<file path="config.mk">
export PLATFORM = ihp-sg13g2
export DESIGN_NAME = ro_freq_counter
export DESIGN_NICKNAME = d
export VERILOG_FILES = /design/src/rtl/ro_pkg.sv /design/src/rtl/ro_edge_sync.sv /design/src/rtl/ro_freq_counter.sv
export SDC_FILE = /design/constraint.sdc
export NUM_CORES = 1
export LEC_CHECK = 0
export BUFFER_PORTS_ARGS = -buffer_cell sg13g2_buf_1
export CAP_MARGIN = 20
export CORE_MARGIN = 20
export CORE_UTILIZATION = 50
export DETAILED_ROUTE_END_ITERATION = 12
export PLACE_DENSITY = 0.71
export SLEW_MARGIN = 20
export SYNTH_ARGS = -nofsm -noshare
export SYNTH_HDL_FRONTEND = slang
export SYNTH_SLANG_ARGS = --single-unit
</file>
<file path="constraint.sdc">
create_clock -name clk -period 2.9 [get_ports clk]
set_clock_uncertainty 0.2 [all_clocks]
set_input_delay 0.58 -clock clk [delete_from_list [all_inputs] [get_ports clk]]
set_output_delay 0.58 -clock clk [all_outputs]
set_load 0.02 [all_outputs]
</file>
<file path="src/rtl/ro_pkg.sv">
// Shared types for the ring-oscillator frequency counter: FSM states and readout byte selects.
// No logic here; imported by the counter and its edge synchronizer.
package ro_pkg;

    typedef enum logic [1:0] {
        IDLE    = 2'd0,
        ARM     = 2'd1,
        GATE    = 2'd2,
        CAPTURE = 2'd3
    } ro_state_t;

    localparam logic [1:0] BYTE_RES0   = 2'd0;
    localparam logic [1:0] BYTE_RES1   = 2'd1;
    localparam logic [1:0] BYTE_RES2   = 2'd2;
    localparam logic [1:0] BYTE_STATUS = 2'd3;

endpackage

</file>
<file path="src/rtl/ro_edge_sync.sv">
// Synchronizes the free-running oscillator into clk and flags its rising edges.
// Latency: SYNC_STAGES+1 cycles from osc_in to edge_det; no backpressure (free-running).
module ro_edge_sync
    import ro_pkg::*;
#(
    parameter int SYNC_STAGES = 2
) (
    input  logic clk,
    input  logic rst,
    input  logic osc_in,
    output logic edge_det
);

    logic [SYNC_STAGES-1:0] sync_q;
    logic                   prev_q;

    always_ff @(posedge clk or posedge rst) begin
        if (rst) begin
            sync_q <= '0;
            prev_q <= 1'b0;
        end else begin
            sync_q <= {sync_q[SYNC_STAGES-2:0], osc_in};
            prev_q <= sync_q[SYNC_STAGES-1];
        end
    end

    // Inputs at or above f_clk/2 alias silently; nothing here detects it.
    assign edge_det = sync_q[SYNC_STAGES-1] & ~prev_q;

endmodule

</file>
<file path="src/rtl/ro_freq_counter.sv">
// Counts ring-oscillator rising edges over a 2^(GATE_MIN_LOG2+gate_sel) clk window and holds the result.
// Latency: done pulses 2^(GATE_MIN_LOG2+gate_sel)+SYNC_STAGES+2 cycles after start; start ignored while busy.
module ro_freq_counter
    import ro_pkg::*;
#(
    parameter int COUNT_W       = 24,
    parameter int GATE_MIN_LOG2 = 10,
    parameter int SYNC_STAGES   = 2
) (
    input  logic       clk,
    input  logic       rst,
    input  logic       osc_in,
    input  logic       start,
    input  logic [2:0] gate_sel,
    input  logic [1:0] byte_sel,
    output logic [7:0] rd_byte,
    output logic       busy,
    output logic       done,
    output logic       result_valid
);

    localparam int GW = GATE_MIN_LOG2 + 8;
    localparam int AW = $clog2(SYNC_STAGES + 1);

    ro_state_t          state_q, state_d;
    logic [2:0]         gate_sel_q;
    logic [AW-1:0]      arm_cnt_q;
    logic [GW-1:0]      gate_cnt_q;
    logic [GW-1:0]      gate_load;
    logic [COUNT_W-1:0] edge_cnt_q;
    logic [COUNT_W-1:0] result_q;
    logic               overflow_q;
    logic               result_valid_q;
    logic               edge_det;
    logic [23:0]        result_ext;

    ro_edge_sync #(
        .SYNC_STAGES(SYNC_STAGES)
    ) u_edge_sync (
        .clk     (clk),
        .rst     (rst),
        .osc_in  (osc_in),
        .edge_det(edge_det)
    );

    assign gate_load = (GW'(1) << (GATE_MIN_LOG2 + int'(gate_sel_q))) - GW'(1);

    always_comb begin
        state_d = state_q;
        unique case (state_q)
            IDLE:    if (start) state_d = ARM;
            ARM:     if (arm_cnt_q == '0) state_d = GATE;
            GATE:    if (gate_cnt_q == '0) state_d = CAPTURE;
            CAPTURE: state_d = IDLE;
            default: state_d = IDLE;
        endcase
    end

    always_ff @(posedge clk or posedge rst) begin
        if (rst) begin
            state_q        <= IDLE;
            gate_sel_q     <= '0;
            arm_cnt_q      <= '0;
            gate_cnt_q     <= '0;
            edge_cnt_q     <= '0;
            result_q       <= '0;
            overflow_q     <= 1'b0;
            result_valid_q <= 1'b0;
        end else begin
            state_q <= state_d;
            case (state_q)
                IDLE: begin
                    if (start) begin
                        gate_sel_q     <= gate_sel;
                        arm_cnt_q      <= AW'(SYNC_STAGES);
                        edge_cnt_q     <= '0;
                        overflow_q     <= 1'b0;
                        result_valid_q <= 1'b0;
                    end
                end
                // Edges seen while the synchronizer flushes belong to stale osc history.
                ARM: begin
                    arm_cnt_q <= arm_cnt_q - 1'b1;
                    if (arm_cnt_q == '0)
                        gate_cnt_q <= gate_load;
                end
                GATE: begin
                    gate_cnt_q <= gate_cnt_q - 1'b1;
                    if (edge_det) begin
                        if (&edge_cnt_q)
                            overflow_q <= 1'b1;
                        else
                            edge_cnt_q <= edge_cnt_q + 1'b1;
                    end
                end
                CAPTURE: begin
                    result_q       <= edge_cnt_q;
                    result_valid_q <= 1'b1;
                end
                default: ;
            endcase
        end
    end

    assign busy         = (state_q == ARM) || (state_q == GATE);
    assign done         = (state_q == CAPTURE);
    assign result_valid = result_valid_q;
    assign result_ext   = 24'(result_q);

    always_comb begin
        rd_byte = '0;
        case (byte_sel)
            BYTE_RES0:   rd_byte = result_ext[7:0];
            BYTE_RES1:   rd_byte = result_ext[15:8];
            BYTE_RES2:   rd_byte = result_ext[23:16];
            BYTE_STATUS: rd_byte = {result_valid_q, overflow_q, busy, 5'b0};
            default:     rd_byte = '0;
        endcase
    end

endmodule

</file>
<file path="ihp-sg13g2_excerpts/config.mk">
# From ihp-sg13g2/config.mk (excerpt)
# A value set with ?= is a default, which the design's own settings replace.
export DONT_USE_CELLS += \
sg13g2_lgcp_1 \
sg13g2_sighold \
sg13g2_slgcp_1 \
sg13g2_dfrbp_2
export CORE_MARGIN ?= 17.5
export PLACE_DENSITY ?= 0.65
export MIN_ROUTING_LAYER    ?= Metal2
export MAX_ROUTING_LAYER    ?= Metal5
</file>
<file path="ihp-sg13g2_excerpts/tech.lef">
# From ihp-sg13g2/lef/sg13g2_tech.lef (excerpt)
LAYER Metal1
  TYPE ROUTING ;
  DIRECTION HORIZONTAL ;
  PITCH 0.42 ;
  WIDTH 0.16 ;
END Metal1
LAYER Metal2
  TYPE ROUTING ;
  DIRECTION VERTICAL ;
  PITCH 0.48 ;
  WIDTH 0.20 ;
END Metal2
LAYER Metal3
  TYPE ROUTING ;
  DIRECTION HORIZONTAL ;
  PITCH 0.42 ;
  WIDTH 0.20 ;
END Metal3
LAYER Metal4
  TYPE ROUTING ;
  DIRECTION VERTICAL ;
  PITCH 0.48 ;
  WIDTH 0.20 ;
END Metal4
LAYER Metal5
  TYPE ROUTING ;
  DIRECTION HORIZONTAL ;
  PITCH 0.42 ;
  WIDTH 0.20 ;
END Metal5
# From ihp-sg13g2/lef/sg13g2_stdcell.lef (excerpt)
SITE CoreSite
  CLASS CORE ;
  SIZE 0.48 BY 3.78 ;
END CoreSite
</file>
<file path="ihp-sg13g2_excerpts/setRC.tcl">
# From ihp-sg13g2/setRC.tcl (excerpt)
# kohm/um and pF/um, for estimates until the routed wires are extracted.
set_layer_rc -layer Metal2 -resistance 2.53519E-03 -capacitance 1.69121E-04
set_layer_rc -layer Metal3 -resistance 1.54329E-03 -capacitance 1.82832E-04
set_layer_rc -layer Metal4 -resistance 6.31424E-04 -capacitance 1.66454E-04
set_layer_rc -layer Metal5 -resistance 6.84051E-04 -capacitance 8.57431E-05
set_wire_rc -signal -resistance 2.07259E-03 -capacitance 1.73072E-04
set_wire_rc -clock -resistance 2.48603E-03 -capacitance 1.44812E-04
</file>
<file path="ihp-sg13g2_excerpts/cells.lib">
/* Excerpt of the cell library that the flow read, with its values unchanged. Cells: for some kinds
   of gate, the type with the most total area after synthesis of the first run. It also covers part
   of the worst setup path after layout of the first run. Some of that path's arcs have their delay
   table, with only the index points near the path's slews and loads. Where several tables fit an
   arc's edges, the slowest sets its delay; tables that set no delay on this path are left out.
   Everything else is left out. */
/* ihp-sg13g2/lib/sg13g2_stdcell_typ_1p20V_25C.lib */
library (sg13g2_stdcell_typ_1p20V_25C) {
  delay_model : table_lookup;
  capacitive_load_unit (1,pf);
  leakage_power_unit : "1pW";
  time_unit : "1ns";
  voltage_unit : "1V";
  input_threshold_pct_fall : 50;
  input_threshold_pct_rise : 50;
  nom_temperature : 25;
  nom_voltage : 1.2;
  output_threshold_pct_fall : 50;
  output_threshold_pct_rise : 50;
  slew_lower_threshold_pct_fall : 20;
  slew_lower_threshold_pct_rise : 20;
  slew_upper_threshold_pct_fall : 80;
  slew_upper_threshold_pct_rise : 80;
  operating_conditions (sg13g2_stdcell_typ_1p20V_25C) {
    process : 1;
    temperature : 25;
    voltage : 1.2;
  }
  lu_table_template (TIMING_DELAY_7x7ds1) {
    variable_1 : input_net_transition;
    variable_2 : total_output_net_capacitance;
  }
  cell (sg13g2_buf_1) {
    area : 7.2576;
    pin (X) {
      direction : "output";
      function : "A";
      timing () {
        related_pin : "A";
        timing_sense : positive_unate;
        timing_type : combinational;
        cell_rise (TIMING_DELAY_7x7ds1) {
          index_1 ("0.0186, 0.0966");
          index_2 ("0.001, 0.0234, 0.039");
          values ( \
            "0.0497009, 0.115315, 0.158891", \
            "0.0829743, 0.149228, 0.192875" \
          );
        }
      }
    }
    pin (A) {
      direction : "input";
      capacitance : 0.00226339;
    }
  }
  cell (sg13g2_dfrbpq_1) {
    area : 48.9888;
    cell_leakage_power : 510.516;
    pin (Q) {
      direction : "output";
      function : "IQ";
    }
    pin (CLK) {
      direction : "input";
      capacitance : 0.00276968;
    }
    pin (D) {
      direction : "input";
      capacitance : 0.00141962;
    }
    pin (RESET_B) {
      direction : "input";
      capacitance : 0.00508666;
    }
    ff (IQ,IQN) {
      clear : "RESET_B'";
      clocked_on : "CLK";
      next_state : "D";
    }
  }
  cell (sg13g2_nand2_1) {
    area : 7.2576;
    cell_leakage_power : 81.2456;
    pin (Y) {
      direction : "output";
      function : "!(A*B)";
      timing () {
        related_pin : "B";
        timing_sense : negative_unate;
        timing_type : combinational;
        cell_fall (TIMING_DELAY_7x7ds1) {
          index_1 ("0.174, 0.3294");
          index_2 ("0.001, 0.0234");
          values ( \
            "0.0739712, 0.196359", \
            "0.0923331, 0.247586" \
          );
        }
      }
    }
    pin (A) {
      direction : "input";
      capacitance : 0.00288593;
    }
    pin (B) {
      direction : "input";
      capacitance : 0.00297812;
    }
  }
  cell (sg13g2_nor2b_1) {
    area : 9.072;
    pin (Y) {
      direction : "output";
      function : "!(A+!B_N)";
      timing () {
        related_pin : "B_N";
        timing_sense : positive_unate;
        timing_type : combinational;
        cell_rise (TIMING_DELAY_7x7ds1) {
          index_1 ("0.0966, 0.174");
          index_2 ("0.001, 0.0234");
          values ( \
            "0.105429, 0.236985", \
            "0.126989, 0.258726" \
          );
        }
      }
    }
    pin (A) {
      direction : "input";
      capacitance : 0.00292348;
    }
    pin (B_N) {
      direction : "input";
      capacitance : 0.00226593;
    }
  }
  cell (sg13g2_o21ai_1) {
    area : 9.072;
    cell_leakage_power : 126.64;
    pin (Y) {
      direction : "output";
      function : "!((A1+A2)*B1)";
      timing () {
        related_pin : "B1";
        timing_sense : negative_unate;
        timing_type : combinational;
        when : "(!A1 * A2)";
        cell_rise (TIMING_DELAY_7x7ds1) {
          index_1 ("0.0186, 0.0966");
          index_2 ("0.001, 0.0234");
          values ( \
            "0.0262113, 0.103863", \
            "0.049992, 0.147256" \
          );
        }
      }
    }
    pin (A1) {
      direction : "input";
      capacitance : 0.00337155;
    }
    pin (A2) {
      direction : "input";
      capacitance : 0.0033406;
    }
    pin (B1) {
      direction : "input";
      capacitance : 0.00320963;
    }
  }
}
</file>
# == Cells and area after synthesis of the first run, for the excerpt's cell types ==
# synth_cells_by_type
cell_type,n,area_um2
dfrbpq_1,78,3821.1
o21ai_1,51,462.7
nand2_1,48,348.4
buf_1,20,145.2
nor2b_1,15,136.1
other types (27),239,2517.9
total,451,7431.3

# == Slew, load and delay along the final worst setup path of the first run ==
# Loads are pin plus wire capacitance. Wire resistance can move a delay away from a plain table lookup.
# layout_path_start
kind,input to output
input_arrival_ns,0.5800
# layout_arcs
cell_type,pins,edge_in_out,input_wire_delay_ns,in_slew_ns,fanout,load_pF,cell_delay_ns,t_out_ns
buf_1,A -> X,rise -> rise,0.0000,0.0001,3,0.0189,0.0940,0.6740
buf_1,A -> X,rise -> rise,0.0000,0.0839,7,0.0316,0.1664,0.8405
nor2b_1,B_N -> Y,rise -> rise,0.0003,0.1346,5,0.0201,0.2283,1.0690
nand2_1,B -> Y,rise -> fall,0.0002,0.1926,1,0.0061,0.1049,1.1741
o21ai_1,B1 -> Y,fall -> rise,0.0001,0.0646,1,0.0025,0.0464,1.2206
buf_1,A -> X,rise -> rise,0.0000,0.0720,1,0.0239,0.1396,1.3602
# layout_capture
arrival_time_ns,1.3605
t_required_ns,2.1200
setup_slack_ns,0.7595

==> results of run 1 <==
-- cell usage after synthesis (all sizes together) --
cell | number | area [um^2]
mux2 | 8 | 145
xnor2 | 2 | 29.0
nand3 | 23 | 209
o21ai | 51 | 463
a221oi | 10 | 145
nand4 | 13 | 142
nor4 | 10 | 131
buf | 33 | 305
nor2b | 15 | 136
and4 | 6 | 87.1
nand2b | 2 | 18.1
a22oi | 13 | 141
inv | 40 | 218
nor3 | 15 | 158
dfrbpq | 78 | 3820
xor2 | 2 | 29.0
a21o | 4 | 50.8
or2 | 2 | 18.1
nand2 | 48 | 348
a21oi | 25 | 227
or3 | 8 | 102
nand3b | 8 | 102
or4 | 4 | 58.1
and2 | 6 | 54.4
mux4 | 3 | 114
nor2 | 18 | 131
and3 | 4 | 50.8
-- final cells by class --
class                   instances  area share
clock buffers                  17      0.0492
clock inverters                 2     0.00137
inverters                      40      0.0273
multi-input cells             300       0.388
flip-flops and latches         78       0.480
repair buffers                 59      0.0549
-- routing by layer --
metal / routed length, um / vias to the layer above / global-route usage
Metal1: - / 1744 / -
Metal2: 6890 / 1522 / 0.174
Metal3: 5730 / 74 / 0.111
Metal4: 394 / 0 / 0.000870
Metal5: 0 / - / 0
-- sequential cells by signal, summed over array words and instances, names as in the netlist --
signal / count
arm_cnt_q: 2
edge_cnt_q: 24
gate_cnt_q: 18
gate_sel_q: 3
overflow_q: 1
result_ext: 24
result_valid: 1
state_q: 2
u_edge_sync.prev_q: 1
u_edge_sync.sync_q: 2
-- critical path, stage by stage --
cell and delay [ns]:
buf_1 0.09, buf_1 0.17, nor2b_1 0.23, nand2_1 0.10, o21ai_1 0.05, buf_1 0.14
-- metrics by stage --
stage	cells	instance area, um^2	power [mW]	hold WS (ns)
finish	496	7970	2.11	0.0294
global route	496	7970	2.17	0.0431
CTS	495	7950	2.12	0.0000345
detailed placement	476	7550	1.43	-0.00728
global placement	476	7550	1.43	-0.0158
floorplan	451	7430	1.42	-0.0164
-- report_power, final --
| group | switching (mW) | internal (mW) | total, mW |
|---|---|---|---|
| Sequential | 0.000710 | 1.38 | 1.38 |
| Combinational | 0.0260 | 0.0116 | 0.0377 |
| Clock | 0.277 | 0.418 | 0.695 |
-- timing repair --
item                                   4_1_cts  5_1_grt
setup buffers                                0        0
endpoints found under the hold margin        0        1
hold buffers                                 0        1
-- final timing paths --
check | startpoint | end | slack, ns | cells past startpoint
worst min-delay path | u_edge_sync.sync_q[1] | u_edge_sync.prev_q | 0.03 | 0
worst min register to register | u_edge_sync.sync_q[1] | u_edge_sync.prev_q | 0.03 | 0
min in group asynchronous | rst | result_ext[5] | 0.40 | 2
worst max-delay path | byte_sel[0] | rd_byte[3] | 0.76 | 6
max in group asynchronous | rst | result_ext[7] | 1.58 | 4
worst max register to register | edge_cnt_q[2] | edge_cnt_q[4] | 0.85 | 7
-- cell families (layout without fill, tap and decap cells) --
| group | after synthesis | count (layout) | share of synthesized area |
|---|---|---|---|
| compound gates | 103 | 103 | 0.138 |
| xor+xnor | 4 | 4 | 0.00781 |
| buf+inv | 73 | 118 | 0.0703 |
| flops | 78 | 78 | 0.514 |
| mux | 11 | 11 | 0.0349 |
| simple gates | 182 | 182 | 0.235 |
==> flow_summary.yaml, run 1 <==
route:
  drt_iter0_drc: 175
  wl_mm: 13.0
  drc: 0
  num_vias: 3340
  first_pass_iters: 4
  viasPerCell: 6.73
  postRouteAntennaNets: 0
  wl_per_cell_um: 26.2
die:
  dieArea_um2: 26200
  start_util: 0.522
  n_tap_cell: 0
  ioPinCount: 20
  core_area_um2: 14200
  die_width_um: 162
  std_cell_rows: 31
  die_y_um: 162
cts:
  htreeDepth: 4
  cts_resized: 0
  clk_pin_slew_ns: 0.03
  clock_sinks: 78
  clk_latency_ns: 0.34
  numCtsBuffers: 17
  cts-root-buf: "buf_4"
  clockBufferDepth: 2
  cts_tree: "built"
synthesis:
  synth_cell_types: 32
  postSynthCellCount: 451
  syn-num-nets: 460
  avgSynthCellArea_um2: 16.5
  ys_seq_elements: 78
  ys_seq_area_frac: 0.514
  yosysWarnings: 1
  syn_area_um2: 7430
cells_and_area:
  seqCellArea_um2: 3820
  area.growth.synth_to_final_pct: 7.20
  diodes: 0
  layout_commonest_cell: "dfrbpq_1"
  final_cell_mix: "dfrbpq_1, buf_1, o21ai_1"
  final_core_util: 0.560
  fillCellCount: 751
  fin_nets: 505
  multi_input_area_um2: 3090
  drive_above_1_share: 0.0444
grt:
  grt_overflow_total: 0
  grt_first_pass_wirelength_mm: 20.9
  grt_pass1_vias: 3347
  grtUsageTotal: 0.0698
  antenna_found_initial: 0
  grt_max_degree: 17
sta:
  worstMarginPinSlew_ns: 0.457
  fmax_mhz: 467
  setup_viol: 0
  fin_setup_tns_ns: 0
  relSlewSlack: 0.818
  hold_viol: 0
  maxSlewViolCount: 0
  setup_ws_ns: 0.759
  drv_fanout: 1
  fin_crit_ns: 2.14
  period_share: 0.738
  rsz0062_at_grt: "false"
worst_setup_path:
  cp_max_fo: 7
  crit_type: "input port to primary output"
  worstSetupEndpointType: "primary output"
  cp.arrival_ns: 1.36
  required_ns: 2.12
  crit_path_start_kind: "input port"
placement:
  dpl_worst_slack_ns: 0.763
  portBuffers: 19
  hpwl_mm: 9.98
  place.gp.congestion: 0.466
power:
  power.leakage_nw: 440
  ir_drop_v: 0.00649
  powerDensity_nw_per_um2: 265
run_status:
  outcome: "complete, but fails checks"
  violations: "fanout limit"
hold_path:
  hold_path_class: "flop to flop"
job:
  cap_violations: 0
No activity file was read; power rests on OpenSTA's default activity.
==> run 2, diff against run 1 <==
==> constraint.sdc (replaced) <==
create_clock -name clk -period 2.1 [get_ports clk]
set_clock_uncertainty 0.2 [all_clocks]
set_input_delay 0.42 -clock clk [delete_from_list [all_inputs] [get_ports clk]]
set_output_delay 0.42 -clock clk [all_outputs]
set_load 0.02 [all_outputs]
==> flow_summary.yaml, run 2 (synthesis results as in run 1) <==
grt:
  grtUsageTotal: 0.0730
  antenna_found_initial: 0
  grt_max_degree: 17
  grt_first_pass_wirelength_mm: 22.0
  grt_overflow_total: 0
  grt_pass1_vias: 3481
cts:
  htreeDepth: 4
  clk_pin_slew_ns: 0.03
  cts-root-buf: "buf_4"
  clockBufferDepth: 2
  clock_sinks: 78
  numCtsBuffers: 17
  cts_resized: 0
  clk_latency_ns: 0.33
  cts_tree: "built"
worst_setup_path:
  cp_max_fo: 7
  cp.arrival_ns: 1.90
  crit_path_start_kind: "flop"
  worstSetupEndpointType: "flop"
  crit_type: "flop to flop"
  cp_slowest_cell: "nor4_2"
  cpPeakStageDelay_ns: 0.30
  crit_path_cell_trace: "nand3_1 > nor4_2 > nand3_1 > buf_1 > buf_1 > a221oi_1 > or3_1"
  required_ns: 2.11
run_status:
  violations: "fanout limit"
  outcome: "complete, but fails checks"
placement:
  placed_cell_area_um2: 7620
  hpwl_mm: 10.4
  dpl_worst_slack_ns: 0.268
  portBuffers: 19
  place.gp.congestion: 0.467
cells_and_area:
  final_cell_mix: "dfrbpq_1, buf_1, o21ai_1"
  area.growth.synth_to_final_pct: 8.35
  diodes: 0
  drive_above_1_share: 0.0474
  fin_nets: 515
  layout_commonest_cell: "dfrbpq_1"
  final_area_um2: 8050
power:
  ir_drop_v: 0.00367
  power.leakage_nw: 431
  powerDensity_nw_per_um2: 362
sta:
  period_share: 0.897
  relSlewSlack: 0.844
  maxSlewViolCount: 0
  fin_crit_ns: 1.88
  hold_viol: 0
  worstMarginPinSlew_ns: 0.390
  drv_fanout: 1
  fin_setup_tns_ns: 0
  setup_ws_ns: 0.216
  setup_viol: 0
  rsz0062_at_grt: "false"
  fmax_mhz: 531
route:
  drt_iter0_drc: 193
  num_vias: 3475
  drc: 0
  wl_per_cell_um: 26.5
  wl_mm: 13.4
  first_pass_iters: 4
  viasPerCell: 6.87
  postRouteAntennaNets: 0
die:
  die_y_um: 162
  dieArea_um2: 26200
  start_util: 0.522
  ioPinCount: 20
  die_width_um: 162
  core_area_um2: 14200
  std_cell_rows: 31
  n_tap_cell: 0
hold_path:
  hold_path_class: "flop to flop"
job:
  cap_violations: 0
[run 2: changes by cell type in the layout (fill, tap and decap cells not counted)]
cell and delta:
buf_1 +8, buf_2 +1, dlygate4sd3_1 +1, inv_1 -1, inv_2 +1
[run 2: stage by stage]
| stage | hold WS, ns | total power, mW | util | instances |
|---|---|---|---|---|
| floorplan | -0.0164 | 1.96 | - | 451 |
| global placement | -0.0152 | 1.98 | 0.535 | 485 |
| detailed placement | -0.00864 | 1.98 | 0.535 | 485 |
| CTS | 0.0324 | 2.94 | 0.566 | 506 |
| global route | 0.0407 | 2.99 | 0.566 | 506 |
| finish | 0.0329 | 2.91 | 0.566 | 506 |
[run 2: path summary, 6_finish.rpt]
| kind | slack (ns) | cells past startpoint | startpoint | endpoint |
|---|---|---|---|---|
| min reg2reg | 0.03 | 0 | u_edge_sync.sync_q[1] | u_edge_sync.prev_q |
| max in group asynchronous | 1.05 | 4 | rst | edge_cnt_q[11] |
| min | 0.03 | 0 | u_edge_sync.sync_q[1] | u_edge_sync.prev_q |
| min in group asynchronous | 0.10 | 2 | rst | result_ext[6] |
| max | 0.22 | 7 | edge_cnt_q[2] | edge_cnt_q[7] |
| max reg2reg | 0.22 | 7 | edge_cnt_q[2] | edge_cnt_q[7] |
[run 2: layout make-up]
type                    count  area [um^2]
inverters                  40          220
clock buffers              17          392
flip-flops and latches     78         3820
clock inverters             2         10.9
repair buffers             69          521
fillers                   768         6180
multi-input cells         300         3090
[run 2: critical path, delay by kind of cell (launching register included)]
family                 cells  cell delay, ns
buffers and inverters      2            0.28
and+or+nand+nor            4            0.84
AOI/OAI and AO/OA          1            0.22
DFF                        1            0.23
[run 2: what timing repair did]
action,4_1_cts,5_1_grt
setup buffers,0,0
hold buffers,2,0
endpoints found under the hold margin,2,0
setup endpoints to repair,0,0
[run 2: power by group]
group	internal (mW)	total [mW]	switching, mW
Sequential	1.90	1.90	0.000798
Clock	0.576	0.953	0.377
Combinational	0.0185	0.0555	0.0370
Total	2.50	2.91	0.414
[run 2: routing by layer]
metal	vias to the layer above	routed length, um	global-route usage
Metal5	-	14	0
Metal4	2	502	0
Metal2	1589	7090	0.188
Metal3	108	5810	0.113
Metal1	1776	-	-
==> run 3, diff against run 2 <==
--- a/config.mk
+++ b/config.mk
@@ -10,7 +10,7 @@
 export CORE_MARGIN = 20
 export CORE_UTILIZATION = 50
 export DETAILED_ROUTE_END_ITERATION = 12
-export PLACE_DENSITY = 0.71
+export PLACE_DENSITY = 0.69
 export SLEW_MARGIN = 20
 export SYNTH_ARGS = -nofsm -noshare
 export SYNTH_HDL_FRONTEND = slang
==> flow_summary.yaml, run 3 (synthesis results as in run 1) <==
cts:
  clk_pin_slew_ns: 0.03
  htreeDepth: 4
  post-cts-setup-buffers: 0
  cts-root-buf: "buf_4"
  numCtsBuffers: 17
  clock_sinks: 78
  clockBufferDepth: 2
  clk_latency_ns: 0.33
  cts_tree: "built"
die:
  die_y_um: 162
  core_area_um2: 14200
  ioPinCount: 20
  std_cell_rows: 31
  die_width_um: 162
  start_util: 0.522
  n_tap_cell: 0
  dieArea_um2: 26200
hold_path:
  hold_path_class: "flop to flop"
cells_and_area:
  diodes: 0
  layout_commonest_cell: "dfrbpq_1"
  fin_cells: 513
  fin_nets: 522
  final_area_um2: 8110
  drive_above_1_share: 0.0468
  area.growth.synth_to_final_pct: 9.11
  fillCellCount: 772
  final_cell_mix: "dfrbpq_1, buf_1, o21ai_1"
  final_core_util: 0.570
power:
  ir_drop_v: 0.00284
  power.total_mw: 2.92
  power.leakage_nw: 428
  powerDensity_nw_per_um2: 360
worst_setup_path:
  crit_type: "flop to primary output"
  cp.arrival_ns: 1.16
  crit_path_start_kind: "flop"
  cp_max_fo: 8
  cpPeakStageDelay_ns: 0.27
  critPathTopFamily: "flip-flops"
  crit_buf_inv: 1
  crit_path_cell_trace: "xor2_1 > mux4_1 > buf_1"
  required_ns: 1.48
  worstSetupEndpointType: "primary output"
  cp_slowest_cell: "dfrbpq_1"
run_status:
  violations: "fanout limit"
  outcome: "complete, but fails checks"
route:
  wl_per_cell_um: 26.0
  first_pass_iters: 4
  viasPerCell: 6.67
  postRouteAntennaNets: 0
  wl_mm: 13.3
  num_vias: 3422
  drc: 0
  drt_iter0_drc: 160
placement:
  placed_cell_area_um2: 7670
  hpwl_mm: 10.3
  portBuffers: 19
  place.gp.congestion: 0.466
  dpl.cell_count: 492
  dpl_worst_slack_ns: 0.360
sta:
  setup_ws_ns: 0.318
  setup_viol: 0
  fin_setup_tns_ns: 0
  relSlewSlack: 0.853
  whs_ns: 0.0339
  fin_crit_ns: 1.78
  rsz0062_at_grt: "false"
  worstMarginPinSlew_ns: 0.368
  period_share: 0.848
  drv_fanout: 1
  maxSlewViolCount: 0
  hold_viol: 0
  fmax_mhz: 561
grt:
  grtUsageTotal: 0.0734
  grt_max_degree: 17
  antenna_found_initial: 0
  grt_first_pass_wirelength_mm: 22.2
  grt_overflow_total: 0
  grt_pass1_vias: 3532
job:
  cap_violations: 0
==> run 3: report_power, final <==
part / total, mW / switching, mW / internal [mW]
registers: 1.90 / 0.000869 / 1.90
clock network: 0.959 / 0.382 / 0.576
logic: 0.0569 / 0.0375 / 0.0194
total: 2.92 / 0.421 / 2.50
==> run 3: what timing repair did <==
action / in CTS / in global routing
endpoints found under the setup margin: 0 / 0
resized for setup: 0 / 0
hold buffers: 2 / 0
endpoints found under the hold margin: 2 / 0
==> run 3: path summary, 6_finish.rpt <==
kind | start | to | slack, ns | depth (start not counted)
max | state_q[0] | rd_byte[5] | 0.32 | 3
min | u_edge_sync.sync_q[1] | u_edge_sync.prev_q | 0.03 | 0
min in group asynchronous | rst | gate_cnt_q[14] | 0.15 | 2
max in group asynchronous | rst | result_ext[21] | 0.99 | 5
min reg2reg | u_edge_sync.sync_q[1] | u_edge_sync.prev_q | 0.03 | 0
max reg2reg | gate_cnt_q[0] | gate_cnt_q[15] | 0.39 | 5
==> run 3: routing by layer <==
layer,wire [um],part of all wire,GRT usage,vias to the layer above
Metal1,-,-,-,1779
Metal2,6840,0.51,0.181,1562
Metal3,6020,0.45,0.119,79
Metal4,442,0.033,0,2
Metal5,18,0.0014,0,-
==> run 3: final cells by class <==
cell class                 instances  area [um^2]  area share
clock buffer                      17          392      0.0483
clock inverter                     2         10.9     0.00134
inverter                          40          220      0.0271
multi-input combinational        300         3090       0.381
sequential                        78         3820       0.471
timing repair buffer              76          577      0.0712
